[src/rtl/instruction_fetch_pkg.sv]
// Shared pipeline definitions: fetch FSM states, reset PC and NOP encoding.
package instruction_fetch_pkg;

  typedef enum logic [1:0] {
    S_IDLE  = 2'd0,
    S_FETCH = 2'd1,
    S_HOLD  = 2'd2,
    S_DRAIN = 2'd3
  } if_state_e;

  localparam logic [31:0] RESET_PC_DEFAULT = 32'h0040_0000;
  localparam logic [31:0] NOP              = 32'h0000_0000;
  localparam logic [31:0] PC_STEP          = 32'd4;

  // Branch targets are forced onto a word boundary.
  function automatic logic [31:0] align_word(input logic [31:0] a);
    return {a[31:2], 2'b00};
  endfunction

endpackage

[src/rtl/instruction_fetch.sv]
// Instruction fetch stage: drives the instruction memory request, presents
// fetched words to IF/ID, absorbs one decode stall in a skid entry and
// handles redirects, including draining an outstanding memory request.
//
// state | meaning
// IDLE  | first cycle after reset, no request
// FETCH | request at pc outstanding, completions go to outputs or skid
// HOLD  | skid full and decode stalled, no request
// DRAIN | waiting out a request issued before a redirect; its data is dropped
module instruction_fetch
  import instruction_fetch_pkg::*;
#(
  parameter logic [31:0] RESET_PC = RESET_PC_DEFAULT
) (
  input  logic        clk,
  input  logic        reset,
  output logic        imem_req,
  output logic [31:0] imem_addr,
  input  logic        imem_ready,
  input  logic [31:0] imem_rdata,
  input  logic        stall,
  input  logic        redirect,
  input  logic [31:0] redirect_target,
  output logic [31:0] pc4_out,
  output logic [31:0] instr_out,
  output logic        valid_out
);

  if_state_e   r_state, w_state_nxt;
  logic [31:0] r_pc, w_pc_nxt;
  logic [31:0] r_drain_addr, w_drain_addr_nxt;
  logic [31:0] r_pc4, w_pc4_nxt;
  logic [31:0] r_instr, w_instr_nxt;
  logic        r_valid, w_valid_nxt;
  logic        r_skid_valid, w_skid_valid_nxt;
  logic [31:0] r_skid_pc4, w_skid_pc4_nxt;
  logic [31:0] r_skid_instr, w_skid_instr_nxt;

  logic [31:0] w_pc_plus4;
  logic        w_slot_free;

  assign w_pc_plus4  = r_pc + PC_STEP;
  assign w_slot_free = !r_valid || !stall;

  // The address of a drained request is frozen separately so pc can move on.
  assign imem_req  = (r_state == S_FETCH) || (r_state == S_DRAIN);
  assign imem_addr = (r_state == S_DRAIN) ? r_drain_addr : r_pc;
  assign pc4_out   = r_pc4;
  assign instr_out = r_instr;
  assign valid_out = r_valid;

  // Next-state and datapath decisions; redirect overrides everything else.
  always_comb begin
    w_state_nxt      = r_state;
    w_pc_nxt         = r_pc;
    w_drain_addr_nxt = r_drain_addr;
    w_pc4_nxt        = r_pc4;
    w_instr_nxt      = r_instr;
    w_valid_nxt      = r_valid;
    w_skid_valid_nxt = r_skid_valid;
    w_skid_pc4_nxt   = r_skid_pc4;
    w_skid_instr_nxt = r_skid_instr;

    if (redirect) begin
      w_valid_nxt      = 1'b0;
      w_instr_nxt      = NOP;
      w_skid_valid_nxt = 1'b0;
      w_pc_nxt         = align_word(redirect_target);
      case (r_state)
        S_FETCH: begin
          if (!imem_ready) begin
            w_state_nxt      = S_DRAIN;
            w_drain_addr_nxt = r_pc;
          end
        end
        S_DRAIN: w_state_nxt = S_DRAIN;
        default: w_state_nxt = S_FETCH;
      endcase
    end else begin
      case (r_state)
        S_IDLE: w_state_nxt = S_FETCH;
        S_FETCH: begin
          if (imem_ready) begin
            w_pc_nxt = w_pc_plus4;
            if (w_slot_free) begin
              w_pc4_nxt   = w_pc_plus4;
              w_instr_nxt = imem_rdata;
              w_valid_nxt = 1'b1;
            end else begin
              w_skid_valid_nxt = 1'b1;
              w_skid_pc4_nxt   = w_pc_plus4;
              w_skid_instr_nxt = imem_rdata;
              w_state_nxt      = S_HOLD;
            end
          end else if (!stall) begin
            w_valid_nxt = 1'b0;
            w_instr_nxt = NOP;
          end
        end
        S_HOLD: begin
          if (!stall) begin
            w_pc4_nxt        = r_skid_pc4;
            w_instr_nxt      = r_skid_instr;
            w_valid_nxt      = 1'b1;
            w_skid_valid_nxt = 1'b0;
            w_state_nxt      = S_FETCH;
          end
        end
        S_DRAIN: begin
          if (imem_ready) w_state_nxt = S_FETCH;
          if (!stall) begin
            w_valid_nxt = 1'b0;
            w_instr_nxt = NOP;
          end
        end
        default: w_state_nxt = S_IDLE;
      endcase
    end
  end

  // State, PC, output slot and skid registers; reset abandons any request.
  always_ff @(posedge clk or negedge reset) begin
    if (!reset) begin
      r_state      <= S_IDLE;
      r_pc         <= RESET_PC;
      r_drain_addr <= '0;
      r_pc4        <= '0;
      r_instr      <= NOP;
      r_valid      <= 1'b0;
      r_skid_valid <= 1'b0;
      r_skid_pc4   <= '0;
      r_skid_instr <= '0;
    end else begin
      r_state      <= w_state_nxt;
      r_pc         <= w_pc_nxt;
      r_drain_addr <= w_drain_addr_nxt;
      r_pc4        <= w_pc4_nxt;
      r_instr      <= w_instr_nxt;
      r_valid      <= w_valid_nxt;
      r_skid_valid <= w_skid_valid_nxt;
      r_skid_pc4   <= w_skid_pc4_nxt;
      r_skid_instr <= w_skid_instr_nxt;
    end
  end

endmodule

[config.mk]
export PLATFORM = asap7
export DESIGN_NAME = instruction_fetch
export DESIGN_NICKNAME = d
export VERILOG_FILES = /design/src/rtl/instruction_fetch_pkg.sv /design/src/rtl/instruction_fetch.sv
export SDC_FILE = /design/constraint.sdc
export NUM_CORES = 1
export LEC_CHECK = 0
export BUFFER_PORTS_ARGS = -buffer_cell BUFx2_ASAP7_75t_R
export CAP_MARGIN = 20
export CORE_ASPECT_RATIO = 1.2
export CORE_MARGIN = 1.5
export CORE_UTILIZATION = 53
export CORNER = TC
export CTS_BUF_LIST = BUFx8_ASAP7_75t_R BUFx16f_ASAP7_75t_R
export DETAILED_ROUTE_END_ITERATION = 8
export GPL_TIMING_DRIVEN = 0
export HOLD_SLACK_MARGIN = 10.0
export PLACE_DENSITY = 0.79
export SYNTH_ARGS = -nofsm -noshare
export SYNTH_HDL_FRONTEND = slang
export SYNTH_SLANG_ARGS = --single-unit
export TNS_END_PERCENT = 30
[constraint.sdc]
# times in ps, capacitances in fF
create_clock -name clk -period 330 [get_ports clk]
set_clock_uncertainty 5 [all_clocks]
set_input_delay 33 -clock clk [delete_from_list [all_inputs] [get_ports clk]]
set_output_delay 33 -clock clk [all_outputs]
set_load 3 [all_outputs]
[asap7_excerpts/config.mk]
# Excerpt of asap7/config.mk
# A value set with ?= is a default, which the design's own settings replace.
export DONT_USE_CELLS          = *x1p*_ASAP7* *xp*_ASAP7*
export DONT_USE_CELLS          += SDF* ICG*
export MIN_ROUTING_LAYER       ?= M2
export MIN_CLK_ROUTING_LAYER   ?= M4
export MAX_ROUTING_LAYER       ?= M7
[asap7_excerpts/tech.lef]
# Excerpt of asap7/lef/asap7_tech_1x_201209.lef
LAYER M1
  TYPE ROUTING ;
  DIRECTION VERTICAL ;
  PITCH 0.036 ;
  WIDTH 0.018 ;
END M1
LAYER M2
  TYPE ROUTING ;
  DIRECTION HORIZONTAL ;
  WIDTH 0.018 ;
  PITCH 0.045 0.036 ;
END M2
LAYER M3
  TYPE ROUTING ;
  DIRECTION VERTICAL ;
  PITCH 0.036 ;
  WIDTH 0.018 ;
END M3
LAYER M4
  TYPE ROUTING ;
  DIRECTION HORIZONTAL ;
  PITCH 0.048 ;
  WIDTH 0.024 ;
END M4
LAYER M5
  TYPE ROUTING ;
  DIRECTION VERTICAL ;
  PITCH 0.048 ;
  WIDTH 0.024 ;
END M5
LAYER M6
  TYPE ROUTING ;
  DIRECTION HORIZONTAL ;
  PITCH 0.064 ;
  WIDTH 0.032 ;
END M6
LAYER M7
  TYPE ROUTING ;
  DIRECTION VERTICAL ;
  PITCH 0.064 ;
  WIDTH 0.032 ;
  TYPE ROUTING ;
  DIRECTION VERTICAL ;
END M7
# Excerpt of asap7/lef/asap7sc7p5t_28_R_1x_220121a.lef
SITE asap7sc7p5t
  CLASS CORE ;
  SIZE 0.054 BY 0.270 ;
END asap7sc7p5t
[asap7_excerpts/setRC.tcl]
# Excerpt of asap7/setRC.tcl
# kohm/um and fF/um, for estimates until the routed wires are extracted.
set_layer_rc -layer M2 -resistance 4.62311E-02 -capacitance 1.84542E-01
set_layer_rc -layer M3 -resistance 3.63251E-02 -capacitance 1.53955E-01
set_layer_rc -layer M4 -resistance 2.03083E-02 -capacitance 1.89434E-01
set_layer_rc -layer M5 -resistance 1.93005E-02 -capacitance 1.71593E-01
set_layer_rc -layer M6 -resistance 1.18619E-02 -capacitance 1.76146E-01
set_layer_rc -layer M7 -resistance 1.25311E-02 -capacitance 1.47030E-01
set_wire_rc -signal -resistance 3.23151E-02 -capacitance 1.73323E-01
set_wire_rc -clock -resistance 5.13971E-02 -capacitance 1.44549E-01
[asap7_excerpts/cells.lib]
/* Parts of the Liberty data used for synthesis and timing (excerpt, values as in the source). It
   holds, for a selection of cell families, the type with the most total area after synthesis of the
   first run. It also covers part of the worst setup path after layout of the first run. Some of
   that path's arcs have their delay table, with only the index points near the path's slews and
   loads. Of an arc's conditions, only those that set its delay on the path are kept. Units and
   nominal conditions, the same in each file, are given once. Everything else is left out. */
/* asap7/lib/NLDM/asap7sc7p5t_AO_RVT_TT_nldm_211120.lib.gz */
library (asap7sc7p5t_AO_RVT_TT_nldm_211120) {
  delay_model : table_lookup;
  capacitive_load_unit (1,ff);
  leakage_power_unit : "1pW";
  time_unit : "1ps";
  voltage_unit : "1V";
  nom_temperature : 25;
  nom_voltage : 0.7;
  operating_conditions (PVT_0P7V_25C) {
    process : 1;
    temperature : 25;
    voltage : 0.7;
  }
  cell (AO21x1_ASAP7_75t_R) {
    area : 0.08748;
    leakage_power () {
      value : 121.333;
    }
    pin (Y) {
      direction : output;
      function : "(A1 * A2) + (B)";
    }
    pin (A1) {
      direction : input;
      capacitance : 0.556025;
      rise_capacitance : 0.556025;
      fall_capacitance : 0.547479;
    }
    pin (A2) {
      direction : input;
      capacitance : 0.57002;
      rise_capacitance : 0.57002;
      fall_capacitance : 0.56961;
    }
    pin (B) {
      direction : input;
      capacitance : 0.570737;
      rise_capacitance : 0.56451;
      fall_capacitance : 0.570737;
    }
  }
}
/* asap7/lib/NLDM/asap7sc7p5t_INVBUF_RVT_TT_nldm_220122.lib.gz */
library (asap7sc7p5t_INVBUF_RVT_TT_nldm_211120) {
  lu_table_template (delay_template_7x7_x1) {
    variable_1 : input_net_transition;
    variable_2 : total_output_net_capacitance;
  }
  cell (BUFx2_ASAP7_75t_R) {
    area : 0.0729;
    leakage_power () {
      value : 136.426;
    }
    pin (Y) {
      direction : output;
      function : "A";
    }
    pin (A) {
      direction : input;
      capacitance : 0.534279;
      rise_capacitance : 0.534279;
      fall_capacitance : 0.53423;
    }
  }
  cell (BUFx6f_ASAP7_75t_R) {
    area : 0.1458;
    pin (Y) {
      direction : output;
      function : "A";
      timing () {
        related_pin : "A";
        timing_sense : positive_unate;
        timing_type : combinational;
        cell_fall (delay_template_7x7_x1) {
          index_1 ("10, 20, 40, 80");
          index_2 ("5.76, 11.52");
          values ( \
            "19.9362, 23.7036", \
            "23.4789, 27.2467", \
            "29.6023, 33.501", \
            "38.1133, 42.1747" \
          );
        }
      }
    }
    pin (A) {
      direction : input;
      capacitance : 1.20287;
      rise_capacitance : 1.20169;
      fall_capacitance : 1.20287;
    }
  }
}
/* asap7/lib/NLDM/asap7sc7p5t_OA_RVT_TT_nldm_211120.lib.gz */
library (asap7sc7p5t_OA_RVT_TT_nldm_211120) {
  lu_table_template (delay_template_7x7_x1) {
    variable_1 : input_net_transition;
    variable_2 : total_output_net_capacitance;
  }
  cell (OA22x2_ASAP7_75t_R) {
    area : 0.1458;
    pin (Y) {
      direction : output;
      function : "(A1 * B1) + (A1 * B2) + (A2 * B1) + (A2 * B2)";
      timing () {
        related_pin : "B1";
        timing_sense : positive_unate;
        timing_type : combinational;
        when : "(A1 * A2 * !B2)";
        cell_fall (delay_template_7x7_x1) {
          index_1 ("10, 20, 40");
          index_2 ("1.44, 2.88");
          values ( \
            "27.3442, 30.8742", \
            "29.9379, 33.4518", \
            "34.9139, 38.5259" \
          );
        }
      }
    }
    pin (A1) {
      direction : input;
      capacitance : 0.547235;
      rise_capacitance : 0.540577;
      fall_capacitance : 0.547235;
    }
    pin (A2) {
      direction : input;
      capacitance : 0.585863;
      rise_capacitance : 0.585863;
      fall_capacitance : 0.585277;
    }
    pin (B1) {
      direction : input;
      capacitance : 0.500152;
      rise_capacitance : 0.500072;
      fall_capacitance : 0.500152;
    }
    pin (B2) {
      direction : input;
      capacitance : 0.554659;
      rise_capacitance : 0.554659;
      fall_capacitance : 0.547861;
    }
  }
}
/* asap7/lib/NLDM/asap7sc7p5t_SEQ_RVT_TT_nldm_220123.lib */
library (asap7sc7p5t_SEQ_RVT_TT_nldm_220123) {
  cell (DFFASRHQNx1_ASAP7_75t_R) {
    area : 0.37908;
    leakage_power () {
      value : 288.555;
    }
    pin (QN) {
      direction : output;
      function : "IQN";
    }
    pin (CLK) {
      direction : input;
      capacitance : 0.462899;
      rise_capacitance : 0.462899;
      fall_capacitance : 0.461096;
    }
    pin (D) {
      direction : input;
      capacitance : 0.561679;
      rise_capacitance : 0.561679;
      fall_capacitance : 0.558755;
    }
    pin (RESETN) {
      direction : input;
      capacitance : 0.73979;
      rise_capacitance : 0.73979;
      fall_capacitance : 0.737324;
    }
    pin (SETN) {
      direction : input;
      capacitance : 1.07945;
      rise_capacitance : 1.07724;
      fall_capacitance : 1.07945;
    }
    ff (IQN,IQNN) {
      clear : "!SETN";
      clocked_on : "CLK";
      next_state : "!D";
      preset : "!RESETN";
    }
  }
}
/* asap7/lib/NLDM/asap7sc7p5t_SIMPLE_RVT_TT_nldm_211120.lib.gz */
library (asap7sc7p5t_SIMPLE_RVT_TT_nldm_211120) {
  lu_table_template (delay_template_7x7_x1) {
    variable_1 : input_net_transition;
    variable_2 : total_output_net_capacitance;
  }
  cell (AND2x2_ASAP7_75t_R) {
    area : 0.08748;
    leakage_power () {
      value : 149.786;
    }
    pin (Y) {
      direction : output;
      function : "(A * B)";
    }
    pin (A) {
      direction : input;
      capacitance : 0.483326;
      rise_capacitance : 0.483326;
      fall_capacitance : 0.470103;
    }
    pin (B) {
      direction : input;
      capacitance : 0.526322;
      rise_capacitance : 0.526025;
      fall_capacitance : 0.526322;
    }
  }
  cell (AND3x1_ASAP7_75t_R) {
    area : 0.08748;
    pin (Y) {
      direction : output;
      function : "(A * B * C)";
      timing () {
        related_pin : "B";
        timing_sense : positive_unate;
        timing_type : combinational;
        cell_fall (delay_template_7x7_x1) {
          index_1 ("5, 10, 20");
          index_2 ("0.72, 1.44");
          values ( \
            "14.5214, 17.1845", \
            "16.3601, 19.0343", \
            "19.7583, 22.4385" \
          );
        }
      }
    }
    pin (A) {
      direction : input;
      capacitance : 0.589755;
      rise_capacitance : 0.589102;
      fall_capacitance : 0.589755;
    }
    pin (B) {
      direction : input;
      capacitance : 0.553015;
      rise_capacitance : 0.553015;
      fall_capacitance : 0.541101;
    }
    pin (C) {
      direction : input;
      capacitance : 0.55229;
      rise_capacitance : 0.55229;
      fall_capacitance : 0.539277;
    }
  }
  cell (OR4x1_ASAP7_75t_R) {
    area : 0.10206;
    pin (Y) {
      direction : output;
      function : "(A) + (B) + (C) + (D)";
      timing () {
        related_pin : "C";
        timing_sense : positive_unate;
        timing_type : combinational;
        cell_fall (delay_template_7x7_x1) {
          index_1 ("20, 40, 80");
          index_2 ("2.88, 5.76");
          values ( \
            "49.7185, 60.7637", \
            "53.553, 64.5761", \
            "59.9944, 71.2785" \
          );
        }
      }
    }
    pin (A) {
      direction : input;
      capacitance : 0.596175;
      rise_capacitance : 0.596175;
      fall_capacitance : 0.592498;
    }
    pin (B) {
      direction : input;
      capacitance : 0.551855;
      rise_capacitance : 0.541074;
      fall_capacitance : 0.551855;
    }
    pin (C) {
      direction : input;
      capacitance : 0.547777;
      rise_capacitance : 0.537029;
      fall_capacitance : 0.547777;
    }
    pin (D) {
      direction : input;
      capacitance : 0.567232;
      rise_capacitance : 0.554792;
      fall_capacitance : 0.567232;
    }
  }
}
# [Word level (Yosys, flattened, before mapping)]
# Index checks and enable logic that the tools add are counted.
[op_classes] n_eq_ne=12 reduce_logical=15 muxes=28 n_bitwise=3 addsub=1
[ops] cell="32-bit 2-to-1 mux" n=12
[ops] cell="32-bit one-hot mux with 3 select lines" n=1
[ops] cell="32-bit one-hot mux with 2 select lines" n=1
[ops] cell="32-bit by 3-bit adder with 32-bit output (second input constant)" n=1
[ops] cell="3-bit inequality test (second input constant)" n=5
[ops] cell="2-bit 2-to-1 mux" n=6
[ops] cell="5-bit AND reduction" n=2
[ops] cell="2-bit one-hot mux with 4 select lines" n=1
[ops] cell="2-bit inequality test (second input constant)" n=3
[ops] cell="3-bit AND reduction" n=2
[ops] cell="2-bit nonzero test" n=3
[ops] cell="1-bit 2-to-1 mux" n=5
[ops] cell="2-bit == test (second input constant)" n=2
[ops] cell="4-bit inequality test (second input constant)" n=1
[ops] cell="2-bit one-hot mux with 2 select lines" n=1
[ops] cell="4-bit AND reduction" n=1
[ops] cell="4-bit nonzero test" n=1
[ops] cell="1-bit NOT" n=3
[ops] cell="1-bit one-hot mux with 3 select lines" n=1
[ops] cell="2-bit by 1-bit == test with 1-bit output (second input constant)" n=1
[ops] cell="1-bit logical NOT" n=2
[ops] cell="2-bit logical NOT" n=1
[ops] cell="1-bit logical OR" n=2
[ops] cell="2-bit AND reduction" n=1
[word_totals] word_cells=67 register_bits=195 out_inout_bits=98 inputBits=69

# [Longest topological paths before layout]
# Gate-level depths: netlist of the first run.
[logic_depth] word_depth=6 depth_mapped=8 ltp_nobuf=5

# [Worst setup path before layout of the first run]
# OpenSTA, ideal clock, no wires.
[synth_path] kind="reg-to-reg" start="register r_pc[5]" end="register r_pc4[28], in the netlist pc4_out[28]" setup_ps=28.5 period_less_slack_ps=332.6 stages_incl_launch_ff=8 path_buffers=2 required_ps=296.5 t_arrival_ps=299.1 setup_slack_ps=-2.6 path_cell_list="DFFASRHQNx1 BUFx6f OR5x1 OR4x2 BUFx6f OA31x2 OR3x1 AOI22x1"
[synth_via] elab_chain_cells=4
[synth_lines] item="start, declared" line_no="instruction_fetch.sv:30" text="logic [31:0] r_pc, w_pc_nxt;"
[synth_lines] item="start signal, assigned" line_no="instruction_fetch.sv:135" text="r_pc <= w_pc_nxt;"
[synth_lines] item="32-bit by 3-bit adder with 32-bit output" line_no="instruction_fetch.sv:42" text="assign w_pc_plus4 = r_pc + PC_STEP;"
[synth_lines] item="32-bit 2-to-1 mux" line_no="instruction_fetch.sv:85" text="if (w_slot_free) begin"
[synth_lines] item="32-bit 2-to-1 mux" line_no="instruction_fetch.sv:83" text="if (imem_ready) begin"
[synth_lines] item="32-bit one-hot mux with 2 select lines" line_no="instruction_fetch.sv:80" text="case (r_state)"
[synth_lines] item="end signal, assigned" line_no="instruction_fetch.sv:137" text="r_pc4 <= w_pc4_nxt;"
[synth_lines] item="end, declared" line_no="instruction_fetch.sv:32" text="logic [31:0] r_pc4, w_pc4_nxt;"
# No other way between the ends. The select of a mux whose other input is x is not followed.
# A chain may end at the register's enable or synchronous reset.

# [Worst setup path in the final report of the first run]
[layout_path] start="register r_pc[6]" end="register r_pc4[23], in the netlist pc4_out[23]"
# The elaborated chain is that of the path after synthesis.

# [The excerpt's cells in the synthesized netlist of the first run]
[synth_cell_usage] lib_cell="DFFASRHQNx1" n=187 area_um2=70.888
[synth_cell_usage] lib_cell="AND2x2" n=101 area_um2=8.835
[synth_cell_usage] lib_cell="AO21x1" n=75 area_um2=6.561
[synth_cell_usage] lib_cell="BUFx2" n=81 area_um2=5.905
[synth_cell_usage] lib_cell="OR4x1" n=20 area_um2=2.041
[synth_cell_usage] lib_cell="AND3x1" n=20 area_um2=1.750
[synth_cell_usage] lib_cell="BUFx6f" n=5 area_um2=0.729
[synth_cell_usage] lib_cell="OA22x2" n=3 area_um2=0.437
[synth_cell_usage] lib_cell="other types (31)" n=530 area_um2=51.526
[synth_cell_usage] lib_cell="all cells" n=1022 area_um2=148.672

# [Cell delays on the worst setup path of the routed design of the first run]
# With extracted wires. A load is pins plus wire; the timer also models wire resistance, so a delay can differ from the table's value at that load.
[layout_path_start] kind="reg-to-reg" launch_clk_at_ps=81.0
[layout_path_arcs] lib_cell="DFFASRHQNx1" pins="CLK to QN" edge_in_out="rise to fall" input_wire_delay_ps=0.0 in_slew_ps=18.1 fanout=5 load_fF=3.69 cell_delay_ps=75.3 t_out_ps=156.3
[layout_path_arcs] lib_cell="OR3x2" pins="B to Y" edge_in_out="fall to fall" input_wire_delay_ps=0.3 in_slew_ps=44.5 fanout=7 load_fF=4.66 cell_delay_ps=51.5 t_out_ps=208.1
[layout_path_arcs] lib_cell="OR4x1" pins="C to Y" edge_in_out="fall to fall" input_wire_delay_ps=0.6 in_slew_ps=27.3 fanout=2 load_fF=2.90 cell_delay_ps=51.1 t_out_ps=259.8
[layout_path_arcs] lib_cell="BUFx6f" pins="A to Y" edge_in_out="fall to fall" input_wire_delay_ps=0.1 in_slew_ps=29.7 fanout=5 load_fF=6.69 cell_delay_ps=26.2 t_out_ps=286.1
[layout_path_arcs] lib_cell="BUFx12f" pins="A to Y" edge_in_out="fall to fall" input_wire_delay_ps=1.9 in_slew_ps=15.2 fanout=7 load_fF=7.25 cell_delay_ps=20.2 t_out_ps=308.3
[layout_path_arcs] lib_cell="OR3x1" pins="A to Y" edge_in_out="fall to fall" input_wire_delay_ps=1.1 in_slew_ps=10.4 fanout=2 load_fF=1.94 cell_delay_ps=32.5 t_out_ps=341.8
[layout_path_arcs] lib_cell="BUFx3" pins="A to Y" edge_in_out="fall to fall" input_wire_delay_ps=0.2 in_slew_ps=20.7 fanout=2 load_fF=1.73 cell_delay_ps=22.6 t_out_ps=364.6
[layout_path_arcs] lib_cell="AND3x1" pins="B to Y" edge_in_out="fall to fall" input_wire_delay_ps=0.3 in_slew_ps=9.0 fanout=1 load_fF=0.97 cell_delay_ps=16.9 t_out_ps=381.8
[layout_path_arcs] lib_cell="OA22x2" pins="B1 to Y" edge_in_out="fall to fall" input_wire_delay_ps=0.1 in_slew_ps=10.6 fanout=1 load_fF=0.67 cell_delay_ps=25.6 t_out_ps=407.5
[layout_capture] t_arrival_ps=407.5 required_ps=395.4 setup_slack_ps=-12.1

==> results of run 1 <==
==> cell type report <==
class / instances / area (um2)
fillers: 1320 / 77.8
clock inverters: 14 / 2.20
flip-flops and latches: 187 / 70.9
repair buffers: 334 / 27.1
multi-input cells: 620 / 66.9
plain buffers: 85 / 7.35
clock buffers: 18 / 5.48
well taps: 134 / 3.91
tie cells: 191 / 8.35
inverters: 125 / 5.48
==> final timing paths <==
check	from	to	slack [ps]	cells past startpoint
max	r_pc[6]$_DFFE_PN0P_	pc4_out[23]$_DFFE_PN0P_	-12	8
min	redirect_target[25]	r_pc[25]$_DFFE_PN0P_	14	4
max reg2reg	r_pc[6]$_DFFE_PN0P_	pc4_out[23]$_DFFE_PN0P_	-12	8
min reg2reg	r_skid_pc4[21]$_DFFE_PN0P_	r_skid_pc4[21]$_DFFE_PN0P_	51	1
max in group asynchronous	reset	r_skid_instr[24]$_DFFE_PN0P_	147	8
min in group asynchronous	reset	r_drain_addr[15]$_DFFE_PN0P_	30	6
==> cell usage after synthesis (all sizes together) <==
| cell type | count |
|---|---|
| OAI21 | 18 |
| AND5 | 1 |
| DFFASRHQN | 187 |
| OAI22 | 1 |
| MAJ | 1 |
| AND3 | 20 |
| TIELO | 1 |
| OA211 | 14 |
| AO211 | 2 |
| OR3 | 49 |
| AOI21 | 51 |
| OR5 | 4 |
| AND2 | 101 |
| INV | 125 |
| OR4 | 21 |
| AOI22 | 8 |
| NOR3 | 4 |
| XNOR2 | 9 |
| OA21 | 55 |
| AO21 | 75 |
| AOI221 | 6 |
| NOR2 | 24 |
| OA22 | 3 |
| OR2 | 15 |
| AO32 | 31 |
| OA31 | 3 |
| AO221 | 11 |
| XOR2 | 14 |
| AND4 | 5 |
| NAND2 | 39 |
| BUF | 88 |
| TIEHI | 1 |
| AO22 | 35 |
==> state kept, by name (all words and copies together) (netlist names) <==
signal	flops
r_drain_addr	30
instr_out	32
pc4_out	30
r_skid_instr	32
r_pc	30
valid_out	1
r_state	2
r_skid_pc4	30
==> power by group <==
part           leakage (nW)  internal (mW)  switching (mW)
clock                  10.3          0.376           0.299
sequential             32.3          0.740          0.0928
combinational           108          0.334           0.338
total                   150           1.45           0.730
==> what timing repair did <==
item | CTS | global route
gates cloned | 4 | 1
gates resized for setup | 80 | 32
pin swaps | 21 | 16
hold buffers | 142 | 0
setup endpoints to repair | 139 | 158
endpoints found under the hold margin | 158 | 0
setup buffers | 9 | 16
==> metrics by stage <==
| stage | setup slack (ps) | area, um2 | power (mW) | util (%) | TNS (ps) |
|---|---|---|---|---|---|
| CTS | -29.8 | 195 | 2.17 | 71.0 | -596 |
| detailed placement | -30.1 | 174 | 1.43 | 63.1 | -718 |
| global route | -17.6 | 198 | 2.24 | 71.8 | -621 |
| global placement | -172 | 172 | 1.42 | 62.6 | -8598 |
| floorplan | -2.65 | 157 | 1.27 | - | -15.0 |
| finish | -12.1 | 198 | 2.18 | 71.8 | -196 |
==> worst reg2reg max path, stage by stage, from the launching register on <==
cell         delay, ps
DFFASRHQNx1         75
OR3x2               52
OR4x1               52
BUFx6f              26
BUFx12f             22
OR3x1               34
BUFx3               23
AND3x1              17
OA22x2              26
==> kinds of logic (layout without fill, tap and decap cells) <==
kind of cell    after synthesis  count (layout)  share of synthesized area [%]
compound gates              313             313                           24.1
simple gates                283             283                           17.3
xor+xnor                     23              23                           2.48
other cells                   2             191                         0.0588
flops                       187             187                           47.7
buf+inv                     213             576                           8.38
fa+ha+maj                     1               1                         0.0883
==> metal layers <==
metal	up-vias	routed length [um]
M2	6666	1250
M1	4365	-
M6	0	0
M7	-	0
M3	980	2020
M5	0	111
M4	115	495
==> cells in the final DEF, fill, tap and decap left out, types with 5 or more instances in the layout <==
master       Yosys  routed
AOI221x1         6       6
OR2x2           15      15
BUFx2           81     335
BUFx3            1      56
AO22x1          35      34
AOI22x1          8       8
AOI21x1         51      51
INVx1          125     124
AND2x4           0      21
BUFx16f          0      16
AO32x1          31      31
NAND2x1         39      33
BUFx6f           5      21
XOR2x2          14      14
OR4x1           20      19
OAI21x1         18      18
DFFASRHQNx1    187     187
NAND2x2          0       6
AND2x2         101      80
XNOR2x2          9       9
OR3x1           49      48
AO221x1         10      10
NOR2x1          23      22
OA211x2         14      14
TIEHIx1          1     187
OA21x2          55      55
AO21x1          75      75
AND4x1           5       5
AND3x1          20      20
==> results by group, run 1 <==
Run status
  • Outcome: complete, but fails checks
  • Failing checks: setup timing

Worst setup path
  • Crit path cell chain: OR3x2 > OR4x1 > BUFx6f > BUFx12f > OR3x1 > BUFx3 > AND3x1 > OA22x2
  • Worst Path Arrival: 408 ps
  • Crit end category: register
  • Worst path slowest cell: DFFASRHQNx1
  • CP Launch Type: register
  • Crit path max fanout: 7
  • Critical path class: reg -> reg
  • Crit path buffers/inverters: 3
  • Required time of the critical path: 395 ps
  • CP max stage delay: 75 ps
  • CP delay by family, top: simple AND/OR/NAND/NOR gates

Drt
  • DRT Pass-1 Iters: 4
  • Remaining DRCs: 0
  • Post-DR wirelength/cell: 2.27 um
  • Iteration-0 DRC Markers: 220
  • Routed Antenna Nets: 0
  • Vias: 12,100
  • Final WL: 3.88 mm
  • Vias per std cell: 7.10

Job
  • Max-Cap Viols: 0

Placement
  • Detailed placement HPWL: 2.84 mm
  • Gpl congestion: 0.572
  • Number of port buffers: 159
  • Placed Cells: 1,507

STA
  • Actual slew at the worst max-slew pin: 187 ps
  • Clock period minus worst slack: 342 ps
  • RSZ-0062 raised after global routing: true
  • Tcrit/Tclk final: 104%
  • Final setup violation count: 46
  • Hold Fails Final Rpt: 0
  • Max-slew violations: 0
  • Fmax: 2920 MHz
  • Min Hold Slack: 13.8 ps
  • Worst slew margin: 41.4%
  • Worst Slack Setup Final: -12.1 ps

Die
  • Initial Utilization: 54.0%
  • Die Span X: 18.3 um
  • Row count: 67
  • Die Y: 21.3 um
  • IO Pins: 167
  • Die area: 390 um2
  • Core ar.: 275 um2

Power
  • Peak VDD IR: 6.05 mV
  • Pwr/cell area: 11,000 mW/mm2
  • Leak: 150 nW

Clocking
  • Num CTS Buffers: 17
  • Root Buffer: BUFx8
  • Clock latency on the worst-skew pair: 81 ps
  • Sink Count: 187
  • CTS tree: done
  • Clock slew at reported path FFs: 18 ps
  • Clock buffer depth: 2
  • CTS H-tree lvls: 4

Global route
  • Number of global-route vias before repair: 11,000
  • GR Layer Usage M3: 25.5%
  • GR M4 Demand/Resource: 3.71%
  • Global route total overflow: 0
  • GRT M2 Usage: 25.6%
  • GRT Total Usage: 11.8%
  • Top Usage Layer GRT: M2
  • Largest net degree at the start of global routing: 60
  • First-pass GRT wire length: 5.98 mm

Logic synthesis
  • Synth cell types: 39
  • Yosys top cell by area: DFFASRHQNx1
  • Synth top area cells: DFFASRHQNx1, AND2x2, AO21x1
  • Mapped Cells: 1,022
  • Syn Area/Cell: 0.145 um2
  • Seq/Total Area, Yosys: 47.7%
  • Synth top area share: 47.7%
  • Synth Register Bits: 187
  • Ys Warns: 1
  • Syn Std Cell Area: 149 um2

Cells and area
  • Finished Layout Cells: 1,708
  • Nets: 1,630
  • Share of post-route cells with drive strength above 1: 43.3%
  • Synthesis-to-layout area growth: 33.0%
  • Ant diodes: 0

Hold path
  • Worst Hold Class: in -> reg
(Power assumes the default switching activity.)
==> run 2, diff against run 1 <==
--- a/config.mk
+++ b/config.mk
@@ -8,7 +8,6 @@
 export BUFFER_PORTS_ARGS = -buffer_cell BUFx2_ASAP7_75t_R
 export CAP_MARGIN = 20
 export CORE_ASPECT_RATIO = 1.2
-export CORE_MARGIN = 1.5
 export CORE_UTILIZATION = 53
 export CORNER = TC
 export CTS_BUF_LIST = BUFx8_ASAP7_75t_R BUFx16f_ASAP7_75t_R
==> run 2 against run 1 <==
The flow still finishes with violations (setup timing). Clock power is essentially flat. Sequential power about the same. Critical path depth stayed put. Combinational power is essentially flat. First-iteration DRC count is 43% higher. Flip-flop and latch count did not move. Highest routed layer unchanged. Largest power group unchanged. Setup slack improved by 0.24 ps. Global-route usage is 1.1 points higher. Fmax about the same. Non-clock buffer count is 3 higher. Die area decreased by 9.9%. Core utilization is 0.30 points lower.
==> results by group, run 2 (synthesis gave the netlist of run 1 again) <==
Power
  • Leak: 149 nW
  • Internal power: 1.45 mW
  • Part of the power in registers: 38.2%
  • Sw Pwr: 0.719 mW
  • Total power: 2.17 mW
  • Net Sw Frac: 33.1%
  • Comb pwr share: 30.8%
  • Peak VDD IR: 5.03 mV
  • Pwr/cell area: 11,000 mW/mm2
  • Clock power frac: 31.0%

Worst setup path
  • Worst Path Arrival: 396 ps
  • CP delay by family, top: simple AND/OR/NAND/NOR gates
  • CP Launch Type: register
  • Reg-to-Reg Start: r_pc[10]$_DFFE_PN0P_
  • Crit path max fanout: 8
  • Crit end category: register
  • Required time of the critical path: 385 ps
  • Worst path slowest cell: DFFASRHQNx1
  • Crit path from: r_pc[10]$_DFFE_PN0P_
  • FF-to-FF path depth: 8
  • Crit path cell chain: BUFx6f > OR4x1 > OR4x1 > BUFx6f > BUFx12f > OR3x1 > OAI21x1 > AO221x2
  • Worst R2R Setup Slack: -12 ps
  • Crit path buffers/inverters: 3
  • CP max stage delay: 62 ps
  • Levels on crit path: 8
  • Critical path class: reg -> reg

Clocking
  • Clock buffer depth: 2
  • Num CTS Buffers: 17
  • Clock latency on the worst-skew pair: 83 ps
  • Clock slew at reported path FFs: 16 ps
  • Sink Count: 187
  • Root Buffer: BUFx8
  • CTS H-tree lvls: 4
  • CTS tree: done

STA
  • Max-slew violations: 0
  • Min Hold Slack: 12.2 ps
  • Fmax: 2920 MHz
  • RSZ-0062 raised after global routing: true
  • Worst Slack Setup Final: -11.9 ps
  • Tcrit/Tclk final: 104%
  • Final setup violation count: 21
  • Worst slew margin: 54.4%
  • Actual slew at the worst max-slew pin: 146 ps
  • Clock period minus worst slack: 342 ps
  • Setup TNS: -99.4 ps
  • Hold Fails Final Rpt: 0

Placement
  • Gpl congestion: 0.591
  • Pre-CTS WS: -27.8 ps
  • Detailed placement HPWL: 2.73 mm
  • Dpl cell area: 174 um2
  • Number of port buffers: 159
  • Placed Cells: 1,507

Hold path
  • Worst Hold Class: in -> async

Drt
  • Vias: 12,300
  • Iteration-0 DRC Markers: 314
  • Vias per std cell: 7.18
  • Final WL: 3.80 mm
  • Routed Antenna Nets: 0
  • Post-DR wirelength/cell: 2.22 um
  • DRT Pass-1 Iters: 4
  • Remaining DRCs: 0

Global route
  • GRT Total Usage: 12.9%
  • First-pass GRT wire length: 5.82 mm
  • Largest net degree at the start of global routing: 63
  • Number of global-route vias before repair: 11,200
  • Global route total overflow: 0

Run status
  • Failing checks: setup timing
  • Outcome: complete, but fails checks

Cells and area
  • Ant diodes: 0
  • Nets: 1,633
  • Commonest non-fill, non-tap cell in the layout: BUFx2
  • Finished Layout Cells: 1,710
  • Synthesis-to-layout area growth: 32.4%
  • Share of post-route cells with drive strength above 1: 43.5%
  • Post-route cell area: 197 um2
  • Layout fillers: 1,389
  • Most frequent cells in the layout: BUFx2, DFFASRHQNx1, TIEHIx1, INVx1, AND2x2
  • Core Util, Final: 71.5%

Die
  • Die area: 352 um2
  • Die Span X: 17.3 um
  • Die Y: 20.3 um
  • Core ar.: 275 um2
  • Row count: 67
  • Initial Utilization: 54.0%
  • IO Pins: 167

Job
  • Max-Cap Viols: 0
[run 2: cell count changes in the layout (fill, tap and decap cells not counted), moves of 2 or more]
| cell | before | now |
|---|---|---|
| AND2x4 | 21 | 9 |
| CKINVDCx5p33 | 2 | 0 |
| BUFx3 | 56 | 43 |
| AND2x2 | 80 | 92 |
| BUFx4f | 1 | 3 |
| BUFx12f | 2 | 5 |
| BUFx2 | 335 | 347 |
[run 2: repair_timing]
action | CTS | global route
resized for setup | 41 | 52
pin swaps | 16 | 12
hold endpoints to repair | 174 | 0
gates cloned | 3 | 1
setup endpoints to repair | 116 | 155
setup buffers | 14 | 15
hold buffers | 142 | 0
[run 2: layout make-up]
class | instances | area (um2) | share of cell area, %
sequential | 187 | 70.9 | 36.0
tap | 134 | 3.91 | 1.98
inverter | 125 | 5.50 | 2.79
tie | 191 | 8.35 | 4.24
multi-input combinational | 620 | 66.3 | 33.7
clock inverter | 12 | 1.33 | 0.674
clock buffer | 19 | 5.66 | 2.87
buffer | 85 | 7.68 | 3.90
timing repair buffer | 337 | 27.3 | 13.8
[run 2: routing by layer]
metal  routed length (um)  track usage [%]  vias up
M7                      0                0        -
M3                   1970             27.8     1047
M2                   1210             28.3     6720
M1                      -                -     4370
M4                    477             3.34      141
M5                    137             3.48        0
M6                      0                0        0
[run 2: worst paths after layout]
path / endpoint
setup / recovery: r_pc[25]$_DFFE_PN0P_
min in group clk: r_pc[21]$_DFFE_PN0P_
hold reg to reg: r_skid_pc4[28]$_DFFE_PN0P_
setup reg to reg: r_pc[25]$_DFFE_PN0P_
max in group asynchronous: r_skid_instr[19]$_DFFE_PN0P_
hold / removal: r_drain_addr[18]$_DFFE_PN0P_
[run 2: power groups by stage]
stage	clock [mW]	combinational [mW]	sequential, mW
3_5_place_dp	0	0.588	0.839
5_1_grt	0.695	0.698	0.837
4_1_cts	0.675	0.638	0.827
3_3_place_gp	0	0.577	0.839
2_1_floorplan	0	0.440	0.826
6_report	0.673	0.669	0.830
[run 2: worst register-to-register path: stages (launching register included)]
cell	delay, ps
DFFASRHQNx1	62
BUFx6f	24
OR4x1	42
OR4x1	51
BUFx6f	28
BUFx12f	23
OR3x1	34
OAI21x1	21
AO221x2	32
==> run 3, diff against run 2 <==
--- a/config.mk
+++ b/config.mk
@@ -14,7 +14,7 @@
 export DETAILED_ROUTE_END_ITERATION = 8
 export GPL_TIMING_DRIVEN = 0
 export HOLD_SLACK_MARGIN = 10.0
-export PLACE_DENSITY = 0.79
+export PLACE_DENSITY = 0.8
 export SYNTH_ARGS = -nofsm -noshare
 export SYNTH_HDL_FRONTEND = slang
 export SYNTH_SLANG_ARGS = --single-unit
==> run 3 against run 2 <==
The flow still finishes with violations (setup timing). Core utilization decreased by 0.12 points. Critical path depth unchanged. Combinational power decreased by 2%. Total power about the same. Global-route usage about the same. Wire length decreased by 1.9%. Via count decreased by 1.6%. Clock-buffer cell count increased by 2. Flip-flop and latch count unchanged. Largest cell class unchanged.
==> results by group, run 3 (synthesis gave the netlist of run 1 again) <==
Global route
  • GRT Total Usage: 12.9%
  • Largest net degree at the start of global routing: 68
  • Number of global-route vias before repair: 11,200
  • Global route total overflow: 0
  • First-pass GRT wire length: 5.86 mm

Power
  • Peak VDD IR: 5.70 mV
  • Leak: 150 nW
  • Pwr/cell area: 11,100 mW/mm2

Cells and area
  • Share of post-route cells with drive strength above 1: 43.1%
  • Ant diodes: 0
  • Nets: 1,629
  • Synthesis-to-layout area growth: 32.2%
  • Commonest non-fill, non-tap cell in the layout: BUFx2
  • Finished Layout Cells: 1,707
  • Core Util, Final: 71.3%
  • Layout fillers: 1,398
  • Most frequent cells in the layout: BUFx2, DFFASRHQNx1, TIEHIx1, INVx1, AND2x2

Drt
  • Vias per std cell: 7.08
  • Remaining DRCs: 0
  • Post-DR wirelength/cell: 2.18 um
  • Vias: 12,100
  • DRT Pass-1 Iters: 4
  • Routed Antenna Nets: 0
  • Iteration-0 DRC Markers: 223
  • Final WL: 3.73 mm

STA
  • RSZ-0062 raised after global routing: true
  • Actual slew at the worst max-slew pin: 149 ps
  • Hold Fails Final Rpt: 0
  • Max-slew violations: 0
  • Fmax: 2920 MHz
  • Worst Slack Setup Final: -12.5 ps
  • Worst slew margin: 53.4%
  • Tcrit/Tclk final: 104%
  • Final setup violation count: 49
  • Clock period minus worst slack: 342 ps

Worst setup path
  • Crit end category: register
  • CP most frequent cell: BUFx6f
  • Critical path class: reg -> reg
  • Worst R2R Setup Slack: -12 ps
  • Worst R2R End: r_pc[25]$_DFFE_PN0P_
  • Reg-to-Reg Start: r_pc[5]$_DFFE_PN0P_
  • CP Launch Type: register
  • Worst Path Arrival: 396 ps
  • Worst path slowest cell: DFFASRHQNx1
  • FF-to-FF path depth: 8
  • CP max stage delay: 61 ps
  • Required time of the critical path: 384 ps
  • Crit path max fanout: 7
  • Crit path cell chain: BUFx6f > OR5x1 > OR4x1 > BUFx6f > BUFx12f > OR3x1 > OAI21x1 > AO221x2

Hold path
  • WHS Path Cells: 4
  • Worst Hold Class: in -> reg
  • Min-Delay Endpoint: r_pc[25]$_DFFE_PN0P_
  • Hold Startpoint: redirect_target[25]

Run status
  • Outcome: complete, but fails checks
  • Failing checks: setup timing

Clocking
  • Clock slew at reported path FFs: 16 ps
  • CTS H-tree lvls: 4
  • Clock latency on the worst-skew pair: 82 ps
  • Sink Count: 187
  • Clock buffer depth: 2
  • Root Buffer: BUFx8
  • CTS tree: done
  • Num CTS Buffers: 17

Job
  • Max-Cap Viols: 0

Die
  • IO Pins: 167
  • Initial Utilization: 54.0%
  • Core ar.: 275 um2
  • Die area: 352 um2
  • Row count: 67
  • Die Y: 20.3 um
  • Die Span X: 17.3 um

Placement
  • Placed Cells: 1,506
  • Detailed placement HPWL: 2.70 mm
  • Gpl congestion: 0.586
  • Pre-CTS WS: -28.9 ps
  • Number of port buffers: 159
## run 3: cell count changes in the layout (fill, tap and decap cells not counted), sizes merged
cell	before	now
BUF	441	439
CKINVDC	1	2
INV	136	134
## run 3: through the flow
| stage | hold WS [ps] | power, mW | setup TNS [ps] | cell area (um2) |
|---|---|---|---|---|
| floorplan | 1.33 | 1.27 | -15.0 | 157 |
| global placement | 51.1 | 1.42 | -8917 | 172 |
| detailed placement | 44.4 | 1.43 | -784 | 173 |
| CTS | 10.2 | 2.17 | -573 | 195 |
| global route | 11.2 | 2.23 | -503 | 197 |
| finish | 14.1 | 2.17 | -224 | 197 |
## run 3: layer usage
layer | vias up | GRT usage [%] | routed length (um)
M7 | - | 0.0323 | 0
M6 | 2 | 0.0358 | 1
M4 | 116 | 3.07 | 438
M3 | 993 | 27.3 | 1920
M2 | 6606 | 29.5 | 1250
M1 | 4363 | - | -
M5 | 2 | 3.04 | 112
## run 3: worst max-delay path by stage
stage / start / endpoint / cells past startpoint
2_1_floorplan: r_pc[5]$_DFFE_PN0P_ / pc4_out[28]$_DFFE_PN0P_ / 7
3_3_place_gp: reset / r_pc[22]$_DFFE_PN1P_ / 1
3_5_place_dp: r_pc[9]$_DFFE_PN0P_ / r_pc[25]$_DFFE_PN0P_ / 7
4_1_cts: r_pc[4]$_DFFE_PN0P_ / r_pc[25]$_DFFE_PN0P_ / 8
5_1_grt: r_pc[5]$_DFFE_PN0P_ / r_pc[25]$_DFFE_PN0P_ / 8
6_report: r_pc[5]$_DFFE_PN0P_ / r_pc[25]$_DFFE_PN0P_ / 8
## run 3: report_power, final
part	leakage, nW	switching, mW	internal [mW]
combinational	107	0.334	0.322
sequential	32.3	0.0880	0.740
clock	10.6	0.290	0.399
## run 3: repair_timing
item,in CTS,in global routing
hold endpoints to repair,153,1
pin swaps,25,15
setup endpoints to repair,149,155
hold buffers,141,1
gates cloned,3,0
setup buffers,16,10
## run 3: area by class of cell
type                    count  area (um2)  share of cell area, %
well taps                 134        3.91                   1.99
plain buffers              86        7.39                   3.76
clock buffers              21        6.01                   3.06
tie cells                 191        8.35                   4.25
clock inverters            11        1.43                  0.727
flip-flops and latches    187        70.9                   36.1
multi-input cells         620        65.9                   33.5
inverters                 125        5.54                   2.82
repair buffers            332        27.1                   13.8
## run 3: critical path, delay by kind of cell (launching register included)
kind	cells	cell delay (ps)
simple gates	3	128
buf+inv	3	67
flops	1	61
compound gates	2	53
